**config.mk**
```make
export PLATFORM = ihp-sg13g2
export DESIGN_NAME = scan_sequencer_3b
export DESIGN_NICKNAME = d
export VERILOG_FILES = /design/src/rtl/scan_sequencer_3b.sv
export SDC_FILE = /design/constraint.sdc
export NUM_CORES = 1
export LEC_CHECK = 0
export BUFFER_PORTS_ARGS = -buffer_cell sg13g2_buf_2
export CAP_MARGIN = 20
export CELL_PAD_IN_SITES_DETAIL_PLACEMENT = 1
export CELL_PAD_IN_SITES_GLOBAL_PLACEMENT = 2
export CORE_MARGIN = 25
export CORE_UTILIZATION = 35
export DETAILED_ROUTE_END_ITERATION = 10
export GPL_ROUTABILITY_DRIVEN = 0
export PLACE_DENSITY = 0.75
export SLEW_MARGIN = 10
export SYNTH_ARGS = -nofsm -noshare
export SYNTH_HDL_FRONTEND = slang
export SYNTH_SLANG_ARGS = --single-unit
```
**constraint.sdc**
```tcl
create_clock -name clk -period 1.9 [get_ports clk]
set_clock_uncertainty 0.15 [all_clocks]
set_input_delay 0.38 -clock clk [delete_from_list [all_inputs] [get_ports clk]]
set_output_delay 0.38 -clock clk [all_outputs]
set_load 0.01 [all_outputs]
```
**src/rtl/scan_sequencer_3b.sv**
```systemverilog
// scan_sequencer_3b
// Steps a 3-bit decoder select through the channels enabled in an 8-bit
// mask, lowest index first. Each channel is held for a programmable dwell
// time. The scan runs once or repeats until stopped. Every output is
// registered, so the downstream decoder receives glitch-free select and
// enable lines.
module scan_sequencer_3b #(
   parameter int DWELL_W = 8
) (
   input  logic               clk,
   input  logic               rst_n,
   input  logic               Start,
   input  logic               Stop,
   input  logic [7:0]         Mask,
   input  logic [DWELL_W-1:0] Dwell,
   input  logic               Mode,
   output logic [2:0]         I,
   output logic               En,
   output logic               Done,
   output logic               Wrap
);

   localparam logic [0:0] ST_IDLE  = 1'b0;
   localparam logic [0:0] ST_DWELL = 1'b1;

   logic [0:0]         state;
   logic [7:0]         sh_mask;
   logic [DWELL_W-1:0] sh_dwell;
   logic               sh_mode;
   logic [DWELL_W-1:0] cnt;

   logic               start_found;
   logic [2:0]         start_idx;
   logic               next_found;
   logic [2:0]         next_idx;
   logic [2:0]         wrap_idx;
   logic [3:0]         hit_start;
   logic [3:0]         hit_next;
   logic [3:0]         hit_wrap;

   // Lowest set bit of m whose index is strictly above floor. The result is
   // {found, index}. Pass floor = -1 to get the lowest set bit overall.
   function automatic logic [3:0] lowest_above(input logic [7:0] m, input int floor);
      logic [3:0] res;
      res = 4'b0000;
      for (int i = 7; i >= 0; i--) begin
         if (m[i] && (i > floor)) res = {1'b1, 3'(i)};
      end
      return res;
   endfunction

   // The counter runs down to zero, so it is loaded with max(d,1)-1. With
   // d = all-ones this gives 2^DWELL_W-1 cycles and the counter never overflows.
   function automatic logic [DWELL_W-1:0] reload_of(input logic [DWELL_W-1:0] d);
      return (d == '0) ? '0 : d - DWELL_W'(1);
   endfunction

   // Channel search. Three priority searches: the first channel of the live
   // mask at Start, the next channel above I, and the first channel of a new pass.
   always_comb begin
      // NOTE: every always_comb output gets a default first, so that no path leaves it unassigned and no latch is inferred.
      hit_start   = lowest_above(Mask, -1);
      hit_next    = lowest_above(sh_mask, int'(I));
      hit_wrap    = lowest_above(sh_mask, -1);
      start_found = hit_start[3];
      start_idx   = hit_start[2:0];
      next_found  = hit_next[3];
      next_idx    = hit_next[2:0];
      wrap_idx    = hit_wrap[2:0];
   end

   // Sequencer state, shadow configuration, dwell counter and registered outputs.
   always_ff @(posedge clk or negedge rst_n) begin
      if (!rst_n) begin
         // NOTE: the shadow configuration is reset together with the control state, so that a scan never starts from unknown settings.
         state    <= ST_IDLE;
         sh_mask  <= '0;
         sh_dwell <= '0;
         sh_mode  <= 1'b0;
         cnt      <= '0;
         I        <= 3'd0;
         En       <= 1'b0;
         Done     <= 1'b0;
         Wrap     <= 1'b0;
      end else begin
         // NOTE: sequential state uses non-blocking assignments only. The pulse defaults below are then overridden cleanly by later branches.
         Done <= 1'b0;
         Wrap <= 1'b0;
         case (state)
            ST_IDLE: begin
               En <= 1'b0;
               if (Start && !Stop) begin
                  if (start_found) begin
                     sh_mask  <= Mask;
                     sh_dwell <= Dwell;
                     sh_mode  <= Mode;
                     I        <= start_idx;
                     cnt      <= reload_of(Dwell);
                     En       <= 1'b1;
                     state    <= ST_DWELL;
                  end else begin
                     Done <= 1'b1;
                  end
               end
            end
            ST_DWELL: begin
               if (Stop) begin
                  state <= ST_IDLE;
                  En    <= 1'b0;
                  Done  <= 1'b1;
               end else if (cnt != '0) begin
                  cnt <= cnt - DWELL_W'(1);
               end else if (next_found) begin
                  I   <= next_idx;
                  cnt <= reload_of(sh_dwell);
               end else if (sh_mode) begin
                  I    <= wrap_idx;
                  cnt  <= reload_of(sh_dwell);
                  Wrap <= 1'b1;
               end else begin
                  state <= ST_IDLE;
                  En    <= 1'b0;
                  Done  <= 1'b1;
               end
            end
            default: begin
               state <= ST_IDLE;
               En    <= 1'b0;
            end
         endcase
      end
   end

endmodule
```
**ihp-sg13g2_excerpts/config.mk**
```make
# Excerpt of ihp-sg13g2/config.mk
# A value set with ?= is a default, which the design's own settings replace.
export DONT_USE_CELLS += \
sg13g2_lgcp_1 \
sg13g2_sighold \
sg13g2_slgcp_1 \
sg13g2_dfrbp_2
export IO_PLACER_V ?= Metal2
export IO_PLACER_H ?= Metal3
export MIN_ROUTING_LAYER    ?= Metal2
export MAX_ROUTING_LAYER    ?= Metal5
```
**ihp-sg13g2_excerpts/tech.lef**
```lef
# Excerpt of ihp-sg13g2/lef/sg13g2_tech.lef
LAYER Metal1
  TYPE ROUTING ;
  DIRECTION HORIZONTAL ;
  PITCH 0.42 ;
  WIDTH 0.16 ;
END Metal1
LAYER Metal2
  TYPE ROUTING ;
  DIRECTION VERTICAL ;
  PITCH 0.48 ;
  WIDTH 0.20 ;
END Metal2
LAYER Metal3
  TYPE ROUTING ;
  DIRECTION HORIZONTAL ;
  PITCH 0.42 ;
  WIDTH 0.20 ;
END Metal3
LAYER Metal4
  TYPE ROUTING ;
  DIRECTION VERTICAL ;
  PITCH 0.48 ;
  WIDTH 0.20 ;
END Metal4
LAYER Metal5
  TYPE ROUTING ;
  DIRECTION HORIZONTAL ;
  PITCH 0.42 ;
  WIDTH 0.20 ;
END Metal5
# Excerpt of ihp-sg13g2/lef/sg13g2_stdcell.lef
SITE CoreSite
  CLASS CORE ;
  SIZE 0.48 BY 3.78 ;
END CoreSite
```
**ihp-sg13g2_excerpts/setRC.tcl**
```tcl
# Excerpt of ihp-sg13g2/setRC.tcl
# Resistance in kohm and capacitance in pF, per um of wire. Final timing uses extracted values instead.
set_layer_rc -layer Metal2 -resistance 2.53519E-03 -capacitance 1.69121E-04
set_layer_rc -layer Metal3 -resistance 1.54329E-03 -capacitance 1.82832E-04
set_layer_rc -layer Metal4 -resistance 6.31424E-04 -capacitance 1.66454E-04
set_layer_rc -layer Metal5 -resistance 6.84051E-04 -capacitance 8.57431E-05
set_wire_rc -signal -resistance 2.07259E-03 -capacitance 1.73072E-04
set_wire_rc -clock -resistance 2.48603E-03 -capacitance 1.44812E-04
```
**ihp-sg13g2_excerpts/cells.lib**
```liberty
/* Excerpt of the cell library that the flow read, with its values unchanged. Cells: for some kinds
   of gate, the type with the most instances after synthesis of run 1. Some cells of the worst setup
   path after synthesis of run 1 are included. Delay tables are given for some arcs of that path.
   Everything else is left out. */
/* ihp-sg13g2/lib/sg13g2_stdcell_typ_1p20V_25C.lib */
library (sg13g2_stdcell_typ_1p20V_25C) {
  delay_model : table_lookup;
  capacitive_load_unit (1,pf);
  leakage_power_unit : "1pW";
  time_unit : "1ns";
  voltage_unit : "1V";
  input_threshold_pct_fall : 50;
  input_threshold_pct_rise : 50;
  nom_temperature : 25;
  nom_voltage : 1.2;
  output_threshold_pct_fall : 50;
  output_threshold_pct_rise : 50;
  slew_lower_threshold_pct_fall : 20;
  slew_lower_threshold_pct_rise : 20;
  slew_upper_threshold_pct_fall : 80;
  slew_upper_threshold_pct_rise : 80;
  operating_conditions (sg13g2_stdcell_typ_1p20V_25C) {
    process : 1;
    temperature : 25;
    voltage : 1.2;
  }
  lu_table_template (TIMING_DELAY_7x7ds1) {
    variable_1 : input_net_transition;
    variable_2 : total_output_net_capacitance;
  }
  cell (sg13g2_buf_8) {
    area : 23.5872;
    pin (X) {
      direction : "output";
      function : "A";
      timing () {
        related_pin : "A";
        timing_sense : positive_unate;
        timing_type : combinational;
        cell_rise (TIMING_DELAY_7x7ds1) {
          index_1 ("0.0186, 0.0966, 0.174, 0.3294, 0.6408, 1.263, 2.5074");
          index_2 ("0.001, 0.1872, 0.312, 0.5184, 0.864, 1.44, 2.4");
          values ( \
            "0.0558704, 0.128711, 0.172578, 0.244419, 0.365035, 0.565099, 0.898737", \
            "0.0936785, 0.167695, 0.211413, 0.283443, 0.403843, 0.604508, 0.938082", \
            "0.118276, 0.194256, 0.23788, 0.309986, 0.430223, 0.630608, 0.964049", \
            "0.153844, 0.234287, 0.277558, 0.348997, 0.468887, 0.668695, 1.00243", \
            "0.202884, 0.292883, 0.335451, 0.406911, 0.526009, 0.725633, 1.05896", \
            "0.269509, 0.377137, 0.419155, 0.489546, 0.608051, 0.806617, 1.13888", \
            "0.359444, 0.487487, 0.536873, 0.606497, 0.725066, 0.923544, 1.25452" \
          );
        }
      }
    }
    pin (A) {
      direction : "input";
      capacitance : 0.00856578;
    }
  }
  cell (sg13g2_dfrbpq_1) {
    area : 48.9888;
    cell_leakage_power : 510.516;
    pin (Q) {
      direction : "output";
      function : "IQ";
    }
    pin (CLK) {
      direction : "input";
      capacitance : 0.00276968;
    }
    pin (D) {
      direction : "input";
      capacitance : 0.00141962;
    }
    pin (RESET_B) {
      direction : "input";
      capacitance : 0.00508666;
    }
    ff (IQ,IQN) {
      clear : "RESET_B'";
      clocked_on : "CLK";
      next_state : "D";
    }
  }
  cell (sg13g2_inv_8) {
    area : 18.144;
    pin (Y) {
      direction : "output";
      function : "!(A)";
      timing () {
        related_pin : "A";
        timing_sense : negative_unate;
        timing_type : combinational;
        cell_fall (TIMING_DELAY_7x7ds1) {
          index_1 ("0.0186, 0.0966, 0.174, 0.3294, 0.6408, 1.263, 2.5074");
          index_2 ("0.001, 0.1872, 0.312, 0.5184, 0.864, 1.44, 2.4");
          values ( \
            "0.0159371, 0.0723144, 0.107146, 0.164706, 0.26106, 0.421597, 0.689141", \
            "0.0310848, 0.117886, 0.155919, 0.214725, 0.311194, 0.471667, 0.73927", \
            "0.0387197, 0.151832, 0.196554, 0.260868, 0.359994, 0.520693, 0.788143", \
            "0.0482215, 0.202612, 0.260273, 0.338249, 0.449549, 0.617043, 0.885419", \
            "0.0610033, 0.277622, 0.355669, 0.458757, 0.597622, 0.791836, 1.07819", \
            "0.0778976, 0.381385, 0.493128, 0.634615, 0.822966, 1.07065, 1.41234", \
            "0.0993741, 0.516814, 0.678424, 0.88408, 1.14375, 1.48657, 1.93235" \
          );
        }
      }
    }
    pin (A) {
      direction : "input";
      capacitance : 0.0224507;
    }
  }
  cell (sg13g2_mux2_1) {
    area : 18.144;
    cell_leakage_power : 246.339;
    pin (X) {
      direction : "output";
      function : "(!S*A0)+(S*A1)";
    }
    pin (A0) {
      direction : "input";
      capacitance : 0.00278055;
    }
    pin (A1) {
      direction : "input";
      capacitance : 0.00288461;
    }
    pin (S) {
      direction : "input";
      capacitance : 0.00505031;
    }
  }
  cell (sg13g2_o21ai_1) {
    area : 9.072;
    cell_leakage_power : 126.64;
    pin (Y) {
      direction : "output";
      function : "!((A1+A2)*B1)";
    }
    pin (A1) {
      direction : "input";
      capacitance : 0.00337155;
    }
    pin (A2) {
      direction : "input";
      capacitance : 0.0033406;
    }
    pin (B1) {
      direction : "input";
      capacitance : 0.00320963;
    }
  }
}
```
=== Cells and area after synthesis of run 1, for the excerpt's cell types ===
{| class="wikitable"
|+ Instances and area
! cell type !! count !! area (sq um)
|-
| dfrbpq_1 || 32 || 1,567.6
|-
| o21ai_1 || 26 || 235.9
|-
| mux2_1 || 20 || 362.9
|-
| inv_8 || 2 || 36.3
|-
| buf_8 || 1 || 23.6
|-
| other types (29) || 161 || 1,587.5
|-
| total || 242 || 3,813.8
|}

=== Slew, load and delay along the worst setup path after synthesis of run 1 ===
No wires, ideal clock.

* Kind: reg2reg
* Launch clock arrival: 0.0000 ns

{| class="wikitable"
|+ Arc by arc
! cell type !! arc !! transitions !! input transition (ns) !! fanout !! load (pF) !! cell delay (ns) !! output arrival (ns)
|-
| dfrbpq_1 || CLK to Q || rise to rise || 0.0000 || 2 || 0.0273 || 0.2234 || 0.2234
|-
| buf_16 || A to X || rise to rise || 0.1189 || 9 || 0.0466 || 0.1099 || 0.3333
|-
| inv_8 || A to Y || rise to fall || 0.0300 || 3 || 0.0086 || 0.0206 || 0.3539
|-
| a221oi_1 || A1 to Y || fall to rise || 0.0118 || 3 || 0.0092 || 0.1779 || 0.5318
|-
| nand4_1 || D to Y || rise to fall || 0.1837 || 6 || 0.0181 || 0.2714 || 0.8032
|-
| o21ai_1 || A1 to Y || fall to rise || 0.2338 || 5 || 0.0244 || 0.3099 || 1.1132
|-
| buf_8 || A to X || rise to rise || 0.2825 || 10 || 0.0381 || 0.1589 || 1.2720
|-
| a221oi_1 || C1 to Y || rise to fall || 0.0437 || 1 || 0.0055 || 0.0450 || 1.3170
|-
| a21oi_2 || B1 to Y || fall to rise || 0.0808 || 1 || 0.0014 || 0.0621 || 1.3791
|}

* Arrival: 1.3791 ns
* Required time: 1.6268 ns
* Path slack: 0.2477 ns

==> metrics, run 1 <==
status=completed; Simple-Gate Fraction of Synth Area=0.248; Tapcell Cnt=0; worst r2r path cells=7; Cell Area, Synth=about 3800 µm²; multiplexer share of the synthesized area=0.100; CTS tree=done; worst vdd ir=3.47 mV; Final nets=315; drt via density=approximately 6.3; Max-slew headroom=0.891; critical path class=reg2reg; antenna viol nets, final=0; worst r2r dst=I[2]$_DFFE_PN0P_; H-tree Lvls=3; clock latency on the worst-skew pair=between 0.2 and 0.25 ns; crit path from=I[2]$_DFFE_PN0P_; Syn-to-layout area delta=11.8%; final worst-path cycle share=0.835; Critical Path Sink=I[2]$_DFFE_PN0P_; yosys warns=1; DRC Markers=0; die width=~150 µm; wire length on Metal2=approximately 4200 µm; sequential fraction of the synthesis area=0.411; core area=~11000 µm²; max-fanout violation count=0; Yosys cell types=34; GRT Residual Overflow=0; clock buffer depth=2; drt pass-1 iters=4; Die Ht=around 150 µm; Die ar.=23800 µm²; Top FF cell, synth=dfrbpq_1; register bit count reported by yosys=32; I/O pin count=27; Total Power=0.00196 W; Lkg Pwr=just under 400 nW; final WL=8130 µm; most frequent cell after synthesis=dfrbpq_1; area leader, netlist=dfrbpq_1; first-pass GRT wire length=13200 µm; Via Count=between 1500 and 2000; Total GRT Usage=0.0489; share of layout cells above drive strength 1=0.161; final setup fails=0; Max Cap Violations=0; Critical Path RT=around 1.9 ns; Worst Hold Class=reg2reg; CTS Root Cell=buf_4; post-route minimum period=1.59 ns; # clock sinks=32; unrepaired setup endpoints after global routing=false; final max-slew violation count=0; Synth top cells by count=dfrbpq_1, o21ai_1, mux2_1, nor2_1, nor3_1; number of global-route vias before repair=about 2100; initial core utilization=0.360; post-DP HPWL=approximately 6700 µm; CP Capture Type=flop; Wirelength per Cell=between 20 and 30 µm; post-synthesis average cell area=around 16 µm²; # diodes=0; Initial DRC Count=73; type of origin of the critical path=flop; Placement Rows=27; xor and xnor area share after synthesis=0.0266; Hold Violations, Final=0; fmax=approximately 630 MHz; largest net degree at the start of global routing=9; Cell Pwr Density=460 nW/µm²; Metal4 wire len=around 25 µm; Clock transition at path regs=~0.040 ns; worst path arrival time=1.55 ns; syn_nets=between 200 and 300; top cells by area, synth=dfrbpq_1, mux2_1, o21ai_1; Final TNS setup=0 ns; largest family of logic cells by synthesized area=simple AND/OR/NAND/NOR gates; filler cell count=766; Mapped Cells=around 240; initial antenna violation count=0; compound-gate portion of the synthesized area=0.150; Routed Metal3 length=3870 µm; PortBufs=26; Reg2Reg Setup Slack=roughly 0.31 ns; # hold bufs at CTS=0; Slew @ Worst Pin=0.272 ns; CTS buffer count=9; r2r startpoint=I[2]$_DFFE_PN0P_; share of Yosys cell area claimed by the top area cell type=0.411; largest fanout on the critical path=8
[kinds of logic (layout without fill, tap and decap cells)]
logic type / after synthesis / count (layout)
compound gates: 54 / 54
flops: 32 / 32
simple gates: 103 / 103
xor+xnor: 7 / 7
mux: 21 / 21
buf+inv: 25 / 75
[worst min-delay path by stage]
stage                                      start  cells past startpoint                endpoint
final                             En$_DFFE_PN0P_                      2          En$_DFFE_PN0P_
after global routing              En$_DFFE_PN0P_                      2          En$_DFFE_PN0P_
after CTS                         En$_DFFE_PN0P_                      2          En$_DFFE_PN0P_
after detailed placement          En$_DFFE_PN0P_                      2          En$_DFFE_PN0P_
after global placement    sh_mask[6]$_DFFE_PN0P_                      2  sh_mask[6]$_DFFE_PN0P_
after floorplan           sh_mask[6]$_DFFE_PN0P_                      2  sh_mask[6]$_DFFE_PN0P_
[report_power, final]
| group | total, W | switching [W] | internal, W |
|---|---|---|---|
| logic | 0.000460 | 0.000234 | 0.000226 |
| clock network | 0.000326 | 0.000153 | 0.000173 |
| registers | 0.00117 | 0.000107 | 0.00107 |
[metal layers]
layer   GRT usage  vias up  share of wire
Metal1          -      994              -
Metal3     0.0832       10           0.48
Metal5          0        -              0
Metal2      0.116      838           0.52
Metal4          0        0         0.0031
[critical path, cell delays in order, from the launching register on]
cell      delay (ns)
dfrbpq_1        0.32
nand2_1         0.10
o21ai_1         0.15
nand4_1         0.20
buf_1           0.16
nor2_1          0.07
o21ai_1         0.14
mux2_2          0.18
[registers in the layout, indices dropped and copies added, names as in the netlist]
name      count
Wrap          1
En            1
sh_mask       8
sh_dwell      8
sh_mode       1
I             3
state         1
cnt           8
Done          1
[through the flow]
stage | util | instances | instance area (µm²) | hold slack [ns] | setup WS [ns]
floorplan | - | 242 | 3810 | 0.121 | 0.248
CTS | 0.402 | 291 | 4250 | 0.161 | 0.166
detailed placement | 0.390 | 282 | 4120 | 0.151 | 0.151
global route | 0.403 | 292 | 4260 | 0.186 | 0.149
global placement | 0.390 | 282 | 4120 | 0.136 | 0.170
finish | 0.403 | 292 | 4260 | 0.155 | 0.313
[cell type report]
| cell class | instances | area [µm²] | area share |
|---|---|---|---|
| sequential | 32 | 1570 | 0.368 |
| multi-input combinational | 185 | 2000 | 0.470 |
| timing repair buffer | 49 | 441 | 0.103 |
| clock buffer | 9 | 131 | 0.0307 |
| inverter | 17 | 120 | 0.0281 |
[repair_timing]
action                                  CTS  global route
resized for setup                         0             0
setup buffers                             0             1
endpoints found under the setup margin    0             1
[layout by cell type (no fill, tap or decap), types with 2 or more instances in the layout]
cell type	n
dfrbpq_1	32
buf_2	29
o21ai_1	26
mux2_1	20
nor2_1	19
buf_1	18
nor3_1	15
inv_1	14
nand2_1	13
nand3_1	11
nor2b_1	10
a21oi_1	9
buf_4	9
a221oi_1	8
nor4_1	7
a21o_1	7
and2_1	6
nand2b_1	6
or2_1	4
or3_1	4
xnor2_1	4
xor2_1	3
or4_1	3
inv_8	2
nand3b_1	2
a22oi_1	2
a21oi_2	2
buf_8	2
No activity file was read; power rests on OpenSTA's default activity.
==> run 2: changes to the inputs <==
--- a/config.mk
+++ b/config.mk
@@ -13,7 +13,7 @@
 export CORE_UTILIZATION = 35
 export DETAILED_ROUTE_END_ITERATION = 10
 export GPL_ROUTABILITY_DRIVEN = 0
-export PLACE_DENSITY = 0.75
+export PLACE_DENSITY = 0.78
 export SLEW_MARGIN = 10
 export SYNTH_ARGS = -nofsm -noshare
 export SYNTH_HDL_FRONTEND = slang
==> constraint.sdc (replaced) <==
create_clock -name clk -period 1.3 [get_ports clk]
set_clock_uncertainty 0.15 [all_clocks]
set_input_delay 0.26 -clock clk [delete_from_list [all_inputs] [get_ports clk]]
set_output_delay 0.26 -clock clk [all_outputs]
set_load 0.01 [all_outputs]
==> metrics, run 2 (synthesized netlist as in run 1, its figures left out) <==
CTS Root Cell=buf_4; Via Count=2141; Critical Path RT=1.25 ns; final worst-path cycle share=1.15; first-pass GRT wire length=14800 µm; Syn-to-layout area delta=29.3%; CP Capture Type=flop; CTS buffer count=9; Total GRT Usage=0.0548; clock buffer depth=2; number of global-route vias before repair=around 2400; Slew @ Worst Pin=around 0.22 ns; final setup fails=14; Die ar.=roughly 24000 µm²; die width=154 µm; unrepaired setup endpoints after global routing=true; final max-slew violation count=0; Setup WS post-layout=-0.189 ns; drt pass-1 iters=6; final core area utilization=0.466; Max-slew headroom=0.910; filler cell count=between 700 and 800; Max Cap Violations=0; I/O pin count=27; worst vdd ir=4.89 mV; initial antenna violation count=0; Die Ht=about 150 µm; Hold Violations, Final=0; failing checks=negative setup slack; fmax=between 600 and 700 MHz; # hold bufs at CTS=0; H-tree Lvls=3; initial core utilization=0.360; CTS tree=done; Lkg Pwr=between 300 and 400 nW; # diodes=0; placed cells=about 340; type of origin of the critical path=flop; Final nets=roughly 390; PortBufs=26; antenna viol nets, final=0; drt via density=~5.8; most frequent cells in the layout=buf_1, buf_2, dfrbpq_1; core area=~11000 µm²; Tapcell Cnt=0; Initial DRC Count=100; # clock sinks=32; Largest regs=cnt: 8 flops, sh_dwell: 8 flops, sh_mask: 8 flops; GRT Residual Overflow=0; commonest non-fill, non-tap cell in the layout=buf_1; max-fanout violation count=0; share of layout cells above drive strength 1=0.179; DRC Markers=0; Clock transition at path regs=approximately 0.050 ns; largest fanout on the critical path=4; critical path class=reg2reg; pre-CTS setup slack=-0.179 ns; final WL=around 9200 µm; status=finished with violations; post-DP HPWL=approximately 7500 µm; post-route minimum period=between 1 and 1.5 ns; Placement Rows=27; Wirelength per Cell=between 20 and 25 µm; Worst Hold Class=in2reg; worst path arrival time=~1.4 ns; Cell Pwr Density=roughly 630 nW/µm²; clock latency on the worst-skew pair=roughly 0.23 ns; largest net degree at the start of global routing=9; Finished Layout Cells=roughly 370
run 2: what timing repair did:
action / 4_1_cts / 5_1_grt
pin swaps: 8 / 10
gates resized for setup: 9 / 12
setup endpoints to repair: 14 / 15
setup buffers: 6 / 6
gates cloned: 0 / 0
run 2: stage by stage:
| step | hold WS, ns | TNS [ns] | total power [W] | area, µm² |
|---|---|---|---|---|
| after floorplan | 0.121 | -2.70 | 0.00218 | 3840 |
| after global placement | 0.154 | -3.34 | 0.00248 | 4560 |
| after detailed placement | 0.158 | -4.06 | 0.00252 | 4560 |
| after CTS | 0.0820 | -1.74 | 0.00311 | 4840 |
| after global routing | 0.0793 | -3.17 | 0.00330 | 4930 |
| final | 0.0898 | -1.75 | 0.00311 | 4930 |
run 2: final timing paths:
| kind | from | end | slack, ns | depth (start not counted) |
|---|---|---|---|---|
| min in group asynchronous | rst_n | sh_mode$_DFFE_PN0P_ | 0.12 | 1 |
| setup / recovery | I[2]$_DFFE_PN0P_ | I[2]$_DFFE_PN0P_ | -0.19 | 10 |
| setup reg to reg | I[2]$_DFFE_PN0P_ | I[2]$_DFFE_PN0P_ | -0.19 | 10 |
| max in group asynchronous | rst_n | sh_dwell[4]$_DFFE_PN0P_ | 0.59 | 2 |
| hold / removal | Mode | sh_mode$_DFFE_PN0P_ | 0.09 | 2 |
| hold reg to reg | sh_dwell[7]$_DFFE_PN0P_ | sh_dwell[7]$_DFFE_PN0P_ | 0.17 | 1 |
run 2: critical path, cell delays in order (launching register included):
cell      delay (ns)
dfrbpq_2        0.24
nand2_2         0.07
o21ai_1         0.12
nand4_1         0.14
buf_2           0.12
buf_1           0.08
buf_8           0.08
nor2_2          0.05
o21ai_1         0.06
buf_2           0.10
mux2_2          0.15
run 2: area by class of cell:
type                       instances  area (µm²)  area share
timing repair buffer             119         991       0.201
sequential                        32        1570       0.319
clock buffer                      16         181      0.0368
multi-input combinational        185        2060       0.418
inverter                          17         123      0.0250
run 2: power by group:
part           internal, W  switching [W]  total [W]
registers          0.00156       0.000105    0.00167
logic             0.000440       0.000445   0.000885
clock network     0.000313       0.000241   0.000554
run 2: per-layer routing:
layer   global-route usage  wire [µm]  up-vias
Metal4                   0         46        0
Metal1                   -          -     1143
Metal3              0.0903       4160       12
Metal5                   0          0        -
Metal2               0.134       4980      986
==> run 3: changes to the inputs <==
--- a/config.mk
+++ b/config.mk
@@ -13,7 +13,7 @@
 export CORE_UTILIZATION = 35
 export DETAILED_ROUTE_END_ITERATION = 10
 export GPL_ROUTABILITY_DRIVEN = 0
-export PLACE_DENSITY = 0.78
+export PLACE_DENSITY_LB_ADDON = 0.1
 export SLEW_MARGIN = 10
 export SYNTH_ARGS = -nofsm -noshare
 export SYNTH_HDL_FRONTEND = slang
==> metrics, run 3 (synthesized netlist as in run 1, its figures left out) <==
CTS tree=done; CTS Root Cell=buf_4; fmax=~670 MHz; failing checks=negative setup slack; CP Capture Type=flop; Clock transition at path regs=approximately 0.040 ns; clock latency on the worst-skew pair=roughly 0.23 ns; first-pass GRT wire length=~15000 µm; Largest regs=cnt: 8 flops, sh_dwell: 8 flops, sh_mask: 8 flops; Via Count=roughly 2200; Max-slew headroom=0.913; part of the power in combinational logic=0.299; Int Pwr=0.00235 W; Syn-to-layout area delta=32.1%; final worst-path cycle share=1.15; type of origin of the critical path=flop; Cell Pwr Density=about 630 nW/µm²; Crit-path slowest cell=dfrbpq_2; CTS buffer count=9; Die Ht=about 150 µm; initial antenna violation count=0; Sw Ratio=0.260; GRT Residual Overflow=0; pre-CTS setup slack=-0.204 ns; status=finished with violations; Tapcell Cnt=0; worst path arrival time=about 1.5 ns; final max-slew violation count=0; unrepaired setup endpoints after global routing=true; initial core utilization=0.360; final setup fails=14; Switching Power=0.000825 W; die width=154 µm; delay-heaviest family, CP=buffers and inverters; Initial DRC Count=slightly above 90; Slew @ Worst Pin=approximately 0.22 ns; # diodes=0; final WL=around 9500 µm; worst vdd ir=between 6 and 7 mV; WP buf/inv=5; Placement Rows=27; number of global-route vias before repair=about 2400; drt via density=about 5.8; Hold Violations, Final=0; post-route minimum period=roughly 1.5 ns; I/O pin count=27; Lkg Pwr=335 nW; share of layout cells above drive strength 1=0.201; Max Cap Violations=0; Final TNS setup=-1.81 ns; largest net degree at the start of global routing=9; Largest stage delay, worst path=approximately 0.24 ns; Final nets=between 300 and 400; clock buffer depth=2; # hold bufs at CTS=0; Clk pwr share=0.176; Worst Hold Class=in2reg; DRC Markers=0; Total GRT Usage=0.0581; most frequent cells in the layout=buf_1, buf_2, dfrbpq_1; # clock sinks=32; critical-path cell list=inv_8 -> a221oi_1 -> nand4_1 -> buf_2 -> o21ai_1 -> buf_4 -> buf_1 -> inv_2 -> mux2_1; post-DP HPWL=roughly 7900 µm; largest fanout on the critical path=7; Setup WS post-layout=-0.189 ns; antenna viol nets, final=0; Wirelength per Cell=around 25 µm; critical path class=reg2reg; Die ar.=approximately 24000 µm²; Flop pwr share=0.525; core area=approximately 11000 µm²; commonest non-fill, non-tap cell in the layout=buf_1; Critical Path RT=around 1.3 ns; PortBufs=26; drt pass-1 iters=4; max-fanout violation count=0; H-tree Lvls=3
[run 3: power groups by stage]
stage / sequential [W] / combinational [W] / clock, W
3_3_place_gp: 0.00167 / 0.000864 / 0
5_1_grt: 0.00168 / 0.00105 / 0.000612
6_report: 0.00167 / 0.000949 / 0.000560
4_1_cts: 0.00166 / 0.000926 / 0.000572
2_1_floorplan: 0.00169 / 0.000488 / 0
3_5_place_dp: 0.00168 / 0.000876 / 0
[run 3: cell type report]
cell class	count	area, µm²
inverters	17	120
repair buffers	129	1100
fillers	764	5540
clock buffers	16	181
multi-input cells	185	2070
flip-flops and latches	32	1570
[run 3: worst register-to-register path: stages, from the launching register on]
cell and delay [ns]:
dfrbpq_2 0.24, inv_8 0.03, a221oi_1 0.20, nand4_1 0.15
buf_2 0.12, o21ai_1 0.10, buf_4 0.14, buf_1 0.08
inv_2 0.03, mux2_1 0.13
[run 3: per-layer routing]
layer	GRT usage	wire [µm]
Metal4	0	82
Metal3	0.102	4730
Metal5	0	0
Metal2	0.133	4700
[run 3: worst paths after layout]
path                       slack (ns)  cells after the start             start             endpoint
max                             -0.19                      9  I[2]$_DFFE_PN0P_   cnt[4]$_DFFE_PN0P_
min                              0.07                      2              Mode  sh_mode$_DFFE_PN0P_
max reg2reg                     -0.19                      9  I[2]$_DFFE_PN0P_   cnt[4]$_DFFE_PN0P_
min reg2reg                      0.17                      2    En$_DFFE_PN0P_       En$_DFFE_PN0P_
max in group asynchronous        0.58                      2             rst_n       Done$_DFF_PN0_
min in group asynchronous        0.14                      1             rst_n   cnt[4]$_DFFE_PN0P_
[run 3: through the flow]
| stage | utilization | instance area, µm² | cells | hold WS [ns] | total power, W |
|---|---|---|---|---|---|
| detailed placement | 0.444 | 4700 | 350 | 0.158 | 0.00256 |
| CTS | 0.468 | 4960 | 375 | 0.0658 | 0.00316 |
| global route | 0.476 | 5040 | 379 | 0.0506 | 0.00335 |
| global placement | 0.444 | 4700 | 350 | 0.159 | 0.00254 |
| finish | 0.476 | 5040 | 379 | 0.0741 | 0.00318 |
| floorplan | - | 3840 | 242 | 0.121 | 0.00218 |
[run 3: repair_timing]
item | in CTS | in global routing
endpoints found under the setup margin | 14 | 20
pin swaps | 5 | 8
resized for setup | 3 | 11
setup buffers | 9 | 5
cloned | 0 | 0
